## src/rtl/ifetch_queue.sv

```systemverilog
// Instruction fetch front end: issues sequential imem requests under a credit limit,
// buffers in-order responses with their PCs, and flushes/refetches on an EX redirect.
module ifetch_queue #(
  parameter int                   ADDR_SIZE  = 32,
  parameter int                   INSTR_SIZE = 32,
  parameter int                   DEPTH      = 4,
  parameter logic [ADDR_SIZE-1:0] RESET_PC   = '0
) (
  input  logic                  clk,
  input  logic                  reset,
  input  logic                  redirect_i,
  input  logic [ADDR_SIZE-1:0]  redirect_pc_i,
  input  logic                  stall_i,
  output logic                  imem_req_valid,
  output logic [ADDR_SIZE-1:0]  imem_req_addr,
  input  logic                  imem_req_ready,
  input  logic                  imem_rsp_valid,
  input  logic [INSTR_SIZE-1:0] imem_rsp_data,
  output logic [INSTR_SIZE-1:0] instrF,
  output logic [ADDR_SIZE-1:0]  pcF,
  output logic                  validF
);

  localparam int PTR_W = $clog2(DEPTH);
  localparam int CNT_W = PTR_W + 1;
  localparam int SUM_W = CNT_W + 1;
  localparam logic [INSTR_SIZE-1:0] NOP = INSTR_SIZE'(32'h0000_0013);

  logic [ADDR_SIZE-1:0]  fetch_pc, rsp_pc;
  logic [PTR_W-1:0]      head, tail;
  logic [CNT_W-1:0]      count, outstanding, drop_cnt;
  logic [INSTR_SIZE-1:0] instr_mem [DEPTH];
  logic [ADDR_SIZE-1:0]  pc_mem    [DEPTH];

  logic                  fire, rsp_accept, push, pop;
  logic [SUM_W-1:0]      credit_used;
  logic [ADDR_SIZE-1:0]  target_pc;

  // Every slot that is either queued or still in flight holds one credit, so a
  // response always finds room in the queue.
  assign credit_used    = {1'b0, count} + {1'b0, outstanding};
  assign imem_req_valid = reset & ~redirect_i & (credit_used < SUM_W'(DEPTH));
  assign imem_req_addr  = fetch_pc;
  assign fire           = imem_req_valid & imem_req_ready;

  // Responses with nothing in flight are leftovers from before a reset.
  assign rsp_accept = imem_rsp_valid & (outstanding != '0);
  assign push       = rsp_accept & ~redirect_i & (drop_cnt == '0);
  assign pop        = validF & ~stall_i & ~redirect_i;
  assign target_pc  = redirect_pc_i & ~ADDR_SIZE'(3);

  assign validF = reset & (count != '0);
  assign instrF = validF ? instr_mem[head] : NOP;
  assign pcF    = validF ? pc_mem[head]    : '0;

  // NOTE: sequential state uses non-blocking assignments so every register
  // samples the pre-edge values of its peers, independent of statement order.
  always_ff @(posedge clk) begin
    if (!reset) begin
      fetch_pc    <= RESET_PC;
      rsp_pc      <= RESET_PC;
      head        <= '0;
      tail        <= '0;
      count       <= '0;
      outstanding <= '0;
      drop_cnt    <= '0;
    end else begin
      outstanding <= outstanding + CNT_W'(fire) - CNT_W'(rsp_accept);
      if (redirect_i) begin
        // Everything still in flight belongs to the wrong path; one of those
        // responses may be arriving right now and is discarded here.
        fetch_pc <= target_pc;
        rsp_pc   <= target_pc;
        head     <= tail;
        count    <= '0;
        drop_cnt <= outstanding - CNT_W'(rsp_accept);
      end else begin
        if (fire)
          fetch_pc <= fetch_pc + ADDR_SIZE'(4);
        if (rsp_accept && drop_cnt != '0)
          drop_cnt <= drop_cnt - CNT_W'(1);
        if (push) begin
          rsp_pc <= rsp_pc + ADDR_SIZE'(4);
          tail   <= tail + PTR_W'(1);
        end
        if (pop)
          head <= head + PTR_W'(1);
        count <= count + CNT_W'(push) - CNT_W'(pop);
      end
    end
  end

  // NOTE: queue storage is not reset; count gates every read, so stale
  // contents are never observable.
  always_ff @(posedge clk) begin
    if (push) begin
      instr_mem[tail] <= imem_rsp_data;
      pc_mem[tail]    <= rsp_pc;
    end
  end

endmodule

```

## config.mk

```make
export PLATFORM = asap7
export DESIGN_NAME = ifetch_queue
export DESIGN_NICKNAME = d
export VERILOG_FILES = /design/src/rtl/ifetch_queue.sv
export SDC_FILE = /design/constraint.sdc
export NUM_CORES = 1
export LEC_CHECK = 0
export BUFFER_PORTS_ARGS = -buffer_cell BUFx2_ASAP7_75t_R
export CAP_MARGIN = 20
export CORE_UTILIZATION = 35
export CORNER = BC
export DETAILED_ROUTE_END_ITERATION = 10
export PLACE_DENSITY_LB_ADDON = 0.2
export SYNTH_ARGS = -nofsm -noshare
export SYNTH_HDL_FRONTEND = slang
export SYNTH_SLANG_ARGS = --single-unit
```

## constraint.sdc

```tcl
# times in ps, capacitances in fF
create_clock -name clk -period 239 [get_ports clk]
set_clock_uncertainty 10 [all_clocks]
set_input_delay 11.95 -clock clk [delete_from_list [all_inputs] [get_ports clk]]
set_output_delay 11.95 -clock clk [all_outputs]
set_load 0.5 [all_outputs]
```

==> impl_metrics.prom, run 1 <==
# TYPE chip_impl_metric gauge
chip_impl_info{name="worstSetupStartpointType",value="flop"} 1
chip_impl_metric{name="placementRows",unit=""} 95
chip_impl_info{name="mostFrequentLayoutCells",value="BUFx2_ASAP7_75t_R, DFFHQNx1_ASAP7_75t_R, NAND2x1_ASAP7_75t_R, INVx1_ASAP7_75t_R, OA21x2_ASAP7_75t_R"} 1
chip_impl_metric{name="post_dp_cell_area",unit="um^2"} 254
chip_impl_metric{name="worst-endpoint-arrival",unit="ps"} 245
chip_impl_metric{name="die-height",unit="um"} 28.0
chip_impl_metric{name="period_minus_slack",unit="ps"} 267
chip_impl_metric{name="postSynth.asyncResetShare",unit="%"} 0
chip_impl_metric{name="synthAdderAreaFrac",unit="%"} 0.339
chip_impl_info{name="tritoncts",value="built"} 1
chip_impl_metric{name="synth_seq_area_share",unit="%"} 39.8
chip_impl_metric{name="cap_violations",unit=""} 0
chip_impl_metric{name="count_of_yosys_warnings_during_synthesis",unit=""} 1
chip_impl_metric{name="instance_count_of_the_mapped_netlist",unit=""} 1885
chip_impl_metric{name="hold_viol",unit=""} 0
chip_impl_metric{name="synth_simple_gate_area_share",unit="%"} 23.9
chip_impl_metric{name="worst_ep_required_time",unit="ps"} 217
chip_impl_metric{name="max_freq",unit="MHz"} 3750
chip_impl_metric{name="wire_per_inst",unit="um"} 2.20
chip_impl_metric{name="cts.clk_slew.worst_paths",unit="ps"} 14
chip_impl_metric{name="standard_cell_core_area",unit="um^2"} 665
chip_impl_metric{name="overflow",unit=""} 0
chip_impl_metric{name="area_delta_synth_final",unit="%"} 22.7
chip_impl_metric{name="drc_viols",unit=""} 0
chip_impl_metric{name="initial_utilization",unit="%"} 35.6
chip_impl_info{name="clock_tree.root_cell",value="BUFx8_ASAP7_75t_R"} 1
chip_impl_metric{name="number_of_global_route_vias_before_repair",unit=""} 16700
chip_impl_metric{name="globalRouteTotalUtil",unit="%"} 8.52
chip_impl_metric{name="finalSetupViolations",unit=""} 62
chip_impl_metric{name="final.period_utilization",unit="%"} 112
chip_impl_info{name="hold_path_class",value="primary input to flop"} 1
chip_impl_info{name="worst-setup-path-type",value="flop to output port"} 1
chip_impl_info{name="cell_chain_of_the_critical_path",value="BUFx6f, BUFx10, OA211x2, OA21x2, BUFx2"} 1
chip_impl_metric{name="max_slew.worst_pin.slew",unit="ps"} 96.4
chip_impl_metric{name="h-tree-depth",unit=""} 1
chip_impl_metric{name="clock_tree.buffer_depth",unit=""} 3
chip_impl_metric{name="ys_seq_elements",unit=""} 323
chip_impl_metric{name="maximum_number_of_pins_on_one_net_before_global_route_repair",unit=""} 89
chip_impl_metric{name="stdcell_count",unit=""} 2612
chip_impl_metric{name="dr.first_iter.drc_count",unit=""} 350
chip_impl_info{name="ys_dominant_reg_cell",value="DFFHQNx1_ASAP7_75t_R"} 1
chip_impl_metric{name="yosys.area_share.xor_xnor",unit="%"} 1.29
chip_impl_info{name="combinational_family_with_the_most_area_after_synthesis",value="compound AO/OA/AOI/OAI gates"} 1
chip_impl_metric{name="final_layout_size_suffix_gt1_share",unit="%"} 48.7
chip_impl_metric{name="gp_routability_congestion",unit=""} 0.540
chip_impl_info{name="rsz0062_at_grt",value="true"} 1
chip_impl_metric{name="critical_path.max_stage_delay",unit="ps"} 51
chip_impl_metric{name="io-pin-count",unit=""} 168
chip_impl_metric{name="design.final.nets",unit=""} 2434
chip_impl_metric{name="placed_cells_incl_taps",unit=""} 2234
chip_impl_metric{name="wirelength",unit="um"} 5760
chip_impl_metric{name="die_area",unit="um^2"} 784
chip_impl_metric{name="dr_total_vias",unit=""} 18100
chip_impl_metric{name="cts_made_buffers",unit=""} 19
chip_impl_metric{name="vdd.ir_drop.worst",unit="mV"} 11.0
chip_impl_metric{name="leakage_power_of_the_design",unit="uW"} 0.209
chip_impl_metric{name="number_of_optimization_iterations_in_the_first_detailed_route_pass",unit=""} 4
chip_impl_metric{name="post_synthesis_cell_area",unit="um^2"} 237
chip_impl_metric{name="dp_hpwl",unit="um"} 3650
chip_impl_metric{name="worst_hold_slack_after_final_layout",unit="ps"} 3.08
chip_impl_metric{name="antenna_cells_inserted",unit=""} 0
chip_impl_info{name="end_kind",value="output port"} 1
chip_impl_metric{name="area_fraction_in_compound_gates_after_synthesis",unit="%"} 25.4
chip_impl_metric{name="pre_cts_ws",unit="ps"} 2.37
chip_impl_metric{name="buffer_ports.inserted",unit=""} 161
chip_impl_metric{name="worst-path-max-fanout",unit=""} 38
chip_impl_metric{name="finalMaxSlewViolations",unit=""} 0
chip_impl_info{name="failing_checks",value="setup timing"} 1
chip_impl_metric{name="setup_slack",unit="ps"} -27.6
chip_impl_metric{name="die_width",unit="um"} 28.0
chip_impl_metric{name="post_synth_num_cell_types",unit=""} 44
chip_impl_info{name="result_of_the_run",value="complete, but fails checks"} 1
chip_impl_metric{name="cellPowerDensity",unit="nW/um^2"} 22100
chip_impl_metric{name="global_route_wire_length_before_repair",unit="um"} 8820
chip_impl_metric{name="clk-insertion-delay-late",unit="ps"} 69
chip_impl_info{name="layout.cells.most_common",value="BUFx2_ASAP7_75t_R"} 1
chip_impl_metric{name="clock_tree_sinks",unit=""} 323
chip_impl_metric{name="synth_area_per_cell",unit="um^2"} 0.125
chip_impl_metric{name="post-route-cell-area",unit="um^2"} 290
chip_impl_metric{name="vias_per_cell",unit=""} 6.92
chip_impl_metric{name="max_slew_margin",unit="%"} 69.9
chip_impl_info{name="cp_slowest_cell",value="DFFHQNx3_ASAP7_75t_R"} 1
chip_impl_metric{name="ant_nets",unit=""} 0
==> state kept, by name (all words and copies together) (netlist names), named ones only <==
signal / flops
count: 3
imem_req_addr: 30
pc_mem: 120
head: 2
drop_cnt: 3
rsp_pc: 30
tail: 2
outstanding: 3
instr_mem: 128
==> logic make-up (layout without fill, tap and decap cells) <==
family | after synthesis | after routing
xor+xnor | 19 | 19
compound gates | 560 | 560
other cells | 1 | 4
buf+inv | 359 | 844
fa+ha+maj | 5 | 5
flops | 323 | 323
simple gates | 618 | 619
==> where the power goes <==
part	switching (uW)	total, uW	internal, uW
logic	721	1780	1060
registers	321	3050	2730
clock network	780	1600	818
==> metal layers <==
| layer | vias to the layer above | routed length (um) | global-route usage (%) |
|---|---|---|---|
| M3 | 777 | 2790 | 17.6 |
| M5 | 0 | 110 | 1.09 |
| M7 | - | 0 | 0 |
| M4 | 93 | 412 | 1.80 |
| M2 | 9937 | 2440 | 20.6 |
| M1 | 7277 | - | - |
| M6 | 0 | 0 | 0 |
==> final timing paths <==
path	startpoint	to	slack, ps	cells past startpoint
setup / recovery	flop	pcF[27]	-28	5
hold / removal	reset	count[1]	3	4
setup reg to reg	count[2]	count[2]	0.4	8
hold reg to reg	pc_mem[0][29]	pc_mem[0][29]	27	1
==> cell usage after synthesis, types with 2 or more instances <==
| cell type | instances | area (um^2) |
|---|---|---|
| DFFHQNx1_ASAP7_75t_R | 323 | 94.2 |
| NAND2x1_ASAP7_75t_R | 207 | 18.1 |
| INVx1_ASAP7_75t_R | 197 | 8.62 |
| OA21x2_ASAP7_75t_R | 168 | 17.1 |
| AO21x1_ASAP7_75t_R | 151 | 13.2 |
| OA211x2_ASAP7_75t_R | 139 | 16.2 |
| AND2x2_ASAP7_75t_R | 133 | 11.6 |
| BUFx2_ASAP7_75t_R | 131 | 9.55 |
| NOR2x1_ASAP7_75t_R | 93 | 8.14 |
| AOI21x1_ASAP7_75t_R | 50 | 5.83 |
| AND3x1_ASAP7_75t_R | 49 | 4.29 |
| OR3x1_ASAP7_75t_R | 40 | 3.50 |
| AND4x1_ASAP7_75t_R | 27 | 2.76 |
| OR4x1_ASAP7_75t_R | 20 | 2.04 |
| BUFx3_ASAP7_75t_R | 19 | 1.66 |
| AO32x1_ASAP7_75t_R | 17 | 1.98 |
| OR2x2_ASAP7_75t_R | 12 | 1.05 |
| OR5x1_ASAP7_75t_R | 12 | 1.40 |
| XNOR2x2_ASAP7_75t_R | 10 | 1.60 |
| XOR2x2_ASAP7_75t_R | 9 | 1.44 |
| NOR3x1_ASAP7_75t_R | 8 | 1.28 |
| AND5x1_ASAP7_75t_R | 7 | 0.816 |
| AO22x1_ASAP7_75t_R | 7 | 0.919 |
| OAI21x1_ASAP7_75t_R | 7 | 0.816 |
| OA31x2_ASAP7_75t_R | 6 | 1.31 |
| BUFx6f_ASAP7_75t_R | 5 | 0.729 |
| BUFx12f_ASAP7_75t_R | 4 | 1.05 |
| OAI22x1_ASAP7_75t_R | 4 | 0.583 |
| OR3x2_ASAP7_75t_R | 4 | 0.408 |
| AO211x2_ASAP7_75t_R | 3 | 0.700 |
| AO221x1_ASAP7_75t_R | 3 | 0.437 |
| AOI211x1_ASAP7_75t_R | 3 | 0.525 |
| BUFx4f_ASAP7_75t_R | 3 | 0.350 |
| MAJx2_ASAP7_75t_R | 3 | 0.394 |
| FAx1_ASAP7_75t_R | 2 | 0.408 |
==> critical path: cells and delay by family, from the launching register on <==
kind | cells | cell delay, ps
buffers and inverters | 3 | 57
DFF | 1 | 51
AOI/OAI and AO/OA | 2 | 52
==> cell type report <==
type	count	area [um^2]
clock buffers	26	6.82
clock inverters	7	0.729
fillers	3336	375
inverters	197	8.66
multi-input cells	1203	121
flip-flops and latches	323	94.2
well taps	238	6.94
tie cells	4	0.175
repair buffers	614	51.5
==> through the flow <==
stage / power [uW] / TNS [ps] / util, %
2_1_floorplan: 4510 / -20.1 / -
3_3_place_gp: 4710 / 0 / 38.2
3_5_place_dp: 4730 / 0 / 38.2
4_1_cts: 6430 / -1188 / 43.4
5_1_grt: 6600 / -1639 / 43.7
6_report: 6420 / -1185 / 43.7
==> repair_timing <==
action,4_1_cts,5_1_grt
pin swaps,0,9
resized for setup,40,21
setup endpoints to repair,64,67
hold buffers,324,1
setup buffers,8,1
endpoints found under the hold margin,202,2
gates cloned,7,4
Note: power is estimated with default switching activity, not from simulation.
==> run 2: changes to the inputs <==
--- a/config.mk
+++ b/config.mk
@@ -11,6 +11,7 @@
 export CORNER = BC
 export DETAILED_ROUTE_END_ITERATION = 10
 export PLACE_DENSITY_LB_ADDON = 0.2
+export RECOVER_POWER = 50
 export SYNTH_ARGS = -nofsm -noshare
 export SYNTH_HDL_FRONTEND = slang
 export SYNTH_SLANG_ARGS = --single-unit
==> impl_metrics.prom, run 2 (synthesis results as in run 1) <==
# TYPE chip_impl_metric gauge
chip_impl_info{name="result_of_the_run",value="complete, but fails checks"} 1
chip_impl_info{name="failing_checks",value="setup timing"} 1
chip_impl_metric{name="area_delta_synth_final",unit="%"} 22.3
chip_impl_metric{name="wire_per_inst",unit="um"} 2.20
chip_impl_metric{name="final_layout_size_suffix_gt1_share",unit="%"} 48.4
chip_impl_metric{name="clk-insertion-delay-late",unit="ps"} 69
chip_impl_metric{name="leakage_power_of_the_design",unit="uW"} 0.208
chip_impl_metric{name="worst_hold_slack_after_final_layout",unit="ps"} 4.71
chip_impl_metric{name="setup_slack",unit="ps"} -27.3
chip_impl_metric{name="dr.first_iter.drc_count",unit=""} 349
chip_impl_metric{name="cap_violations",unit=""} 0
chip_impl_metric{name="worst-path-max-fanout",unit=""} 38
chip_impl_info{name="top_register",value="instr_mem"} 1
chip_impl_info{name="cell_chain_of_the_critical_path",value="BUFx6f, BUFx10, OA211x2, OA21x2, BUFx2"} 1
chip_impl_metric{name="vias_per_cell",unit=""} 6.96
chip_impl_metric{name="period_minus_slack",unit="ps"} 266
chip_impl_info{name="layout.cells.most_common",value="BUFx2_ASAP7_75t_R"} 1
chip_impl_metric{name="max_slew.worst_pin.slew",unit="ps"} 96.3
chip_impl_metric{name="number_of_optimization_iterations_in_the_first_detailed_route_pass",unit=""} 4
chip_impl_metric{name="timing.critical_path.buf_inv",unit=""} 3
chip_impl_metric{name="placementRows",unit=""} 95
chip_impl_metric{name="global_route_wire_length_before_repair",unit="um"} 8820
chip_impl_metric{name="max_freq",unit="MHz"} 3760
chip_impl_metric{name="wirelength",unit="um"} 5760
chip_impl_metric{name="cts.clk_slew.worst_paths",unit="ps"} 14
chip_impl_metric{name="post-route-cell-area",unit="um^2"} 289
chip_impl_metric{name="gp_routability_congestion",unit=""} 0.540
chip_impl_metric{name="standard_cell_core_area",unit="um^2"} 665
chip_impl_metric{name="design.final.nets",unit=""} 2434
chip_impl_info{name="cp_slowest_cell",value="DFFHQNx3_ASAP7_75t_R"} 1
chip_impl_metric{name="critical_path.max_stage_delay",unit="ps"} 51
chip_impl_metric{name="globalRouteTotalUtil",unit="%"} 8.52
chip_impl_info{name="crit_family",value="buffers and inverters"} 1
chip_impl_metric{name="dr_total_vias",unit=""} 18200
chip_impl_metric{name="worst_ep_required_time",unit="ps"} 217
chip_impl_metric{name="vdd.ir_drop.worst",unit="mV"} 11.0
chip_impl_metric{name="initial_utilization",unit="%"} 35.6
chip_impl_metric{name="die_area",unit="um^2"} 784
chip_impl_info{name="tritoncts",value="built"} 1
chip_impl_metric{name="antenna_cells_inserted",unit=""} 0
chip_impl_metric{name="final.period_utilization",unit="%"} 111
chip_impl_metric{name="multi_input_area",unit="um^2"} 121
chip_impl_info{name="biggestRegsByFlops",value="instr_mem x128, pc_mem x120"} 1
chip_impl_metric{name="buffer_ports.inserted",unit=""} 161
chip_impl_metric{name="ant_nets",unit=""} 0
chip_impl_metric{name="n_fill_cell",unit=""} 3345
chip_impl_metric{name="clock_tree_sinks",unit=""} 323
chip_impl_metric{name="maximum_number_of_pins_on_one_net_before_global_route_repair",unit=""} 89
chip_impl_metric{name="overflow",unit=""} 0
chip_impl_metric{name="number_of_global_route_vias_before_repair",unit=""} 16700
chip_impl_info{name="worst-setup-path-type",value="flop to output port"} 1
chip_impl_info{name="clock_tree.root_cell",value="BUFx8_ASAP7_75t_R"} 1
chip_impl_metric{name="hold_viol",unit=""} 0
chip_impl_metric{name="finalSetupViolations",unit=""} 222
chip_impl_metric{name="post_dp_cell_area",unit="um^2"} 254
chip_impl_metric{name="area.sequential",unit="um^2"} 94.2
chip_impl_metric{name="worst-endpoint-arrival",unit="ps"} 244
chip_impl_metric{name="die_width",unit="um"} 28.0
chip_impl_metric{name="clock_tree.buffer_depth",unit=""} 3
chip_impl_metric{name="drc_viols",unit=""} 0
chip_impl_metric{name="finalMaxSlewViolations",unit=""} 0
chip_impl_metric{name="cellPowerDensity",unit="nW/um^2"} 22100
chip_impl_info{name="end_kind",value="output port"} 1
chip_impl_info{name="rsz0062_at_grt",value="true"} 1
chip_impl_metric{name="largest_register_ff_count",unit=""} 128
chip_impl_metric{name="dp_hpwl",unit="um"} 3650
chip_impl_info{name="worstSetupStartpointType",value="flop"} 1
chip_impl_info{name="mostFrequentLayoutCells",value="BUFx2_ASAP7_75t_R, DFFHQNx1_ASAP7_75t_R, NAND2x1_ASAP7_75t_R, INVx1_ASAP7_75t_R, OA21x2_ASAP7_75t_R"} 1
chip_impl_info{name="hold_path_class",value="primary input to flop"} 1
chip_impl_metric{name="io-pin-count",unit=""} 168
chip_impl_metric{name="die-height",unit="um"} 28.0
chip_impl_metric{name="max_slew_margin",unit="%"} 69.9
chip_impl_metric{name="cts_made_buffers",unit=""} 19
chip_impl_metric{name="h-tree-depth",unit=""} 1
run 2: cell count changes in the layout (fill, tap and decap cells not counted), moves of 2 or more:
cell                delta
AND3x2_ASAP7_75t_R     -2
BUFx2_ASAP7_75t_R     +22
AND3x4_ASAP7_75t_R     -2
BUFx3_ASAP7_75t_R     -18
AND3x1_ASAP7_75t_R     +4
BUFx6f_ASAP7_75t_R     -4
run 2: worst paths after layout:
path,cells after the start,from,slack [ps],to
max reg2reg,7,drop_cnt[0],-19,instr_mem[1][18]
min reg2reg,1,pc_mem[0][29],27,pc_mem[0][29]
max,5,flop,-27,pcF[27]
min,6,redirect_pc_i[11],5,rsp_pc[11]
run 2: stage by stage:
stage               util, %  power, uW  TNS [ps]  setup slack, ps  std cells
floorplan                 -       4510     -20.1            -20.1       1888
global placement       38.2       4710         0             2.31       2234
detailed placement     38.2       4730         0             2.37       2234
CTS                    43.4       6430     -1188            -22.7       2606
global route           43.5       6580     -3864            -31.6       2612
finish                 43.5       6400     -2626            -27.3       2612
run 2: worst register-to-register path, stage by stage, from the launching register on:
cell and delay, ps:
DFFHQNx1_ASAP7_75t_R 40, AND4x1_ASAP7_75t_R 35, AND3x4_ASAP7_75t_R 24, BUFx2_ASAP7_75t_R 27, AND3x1_ASAP7_75t_R 39, BUFx24_ASAP7_75t_R 28
NOR2x1_ASAP7_75t_R 32, AO21x1_ASAP7_75t_R 17
run 2: repair_timing:
action                                 in CTS  in global routing
setup endpoints to repair                  64                 67
gates cloned                                7                  4
pin swaps                                   0                  9
hold buffers                              324                  1
resized for setup                          40                 21
setup buffers                               8                  1
endpoints found under the hold margin     202                  2
run 2: layout make-up:
cell class / count / share of cell area (%)
timing repair buffer: 614 / 17.6
sequential: 323 / 32.6
inverter: 197 / 2.99
tie: 4 / 0.0605
tap: 238 / 2.40
clock buffer: 26 / 2.36
clock inverter: 7 / 0.252
multi-input combinational: 1203 / 41.8
run 2: metal layers:
layer / vias up / global-route usage, % / wire length (um)
M1: 7278 / - / -
M2: 10000 / 20.6 / 2440
M3: 754 / 17.6 / 2790
M4: 93 / 1.80 / 417
M5: 0 / 1.09 / 111
M6: 0 / 0 / 0
M7: - / 0 / 0
run 2: power breakdown:
part	switching, uW	total, uW	internal (uW)
registers	318	3040	2730
logic	719	1760	1040
clock network	778	1600	818
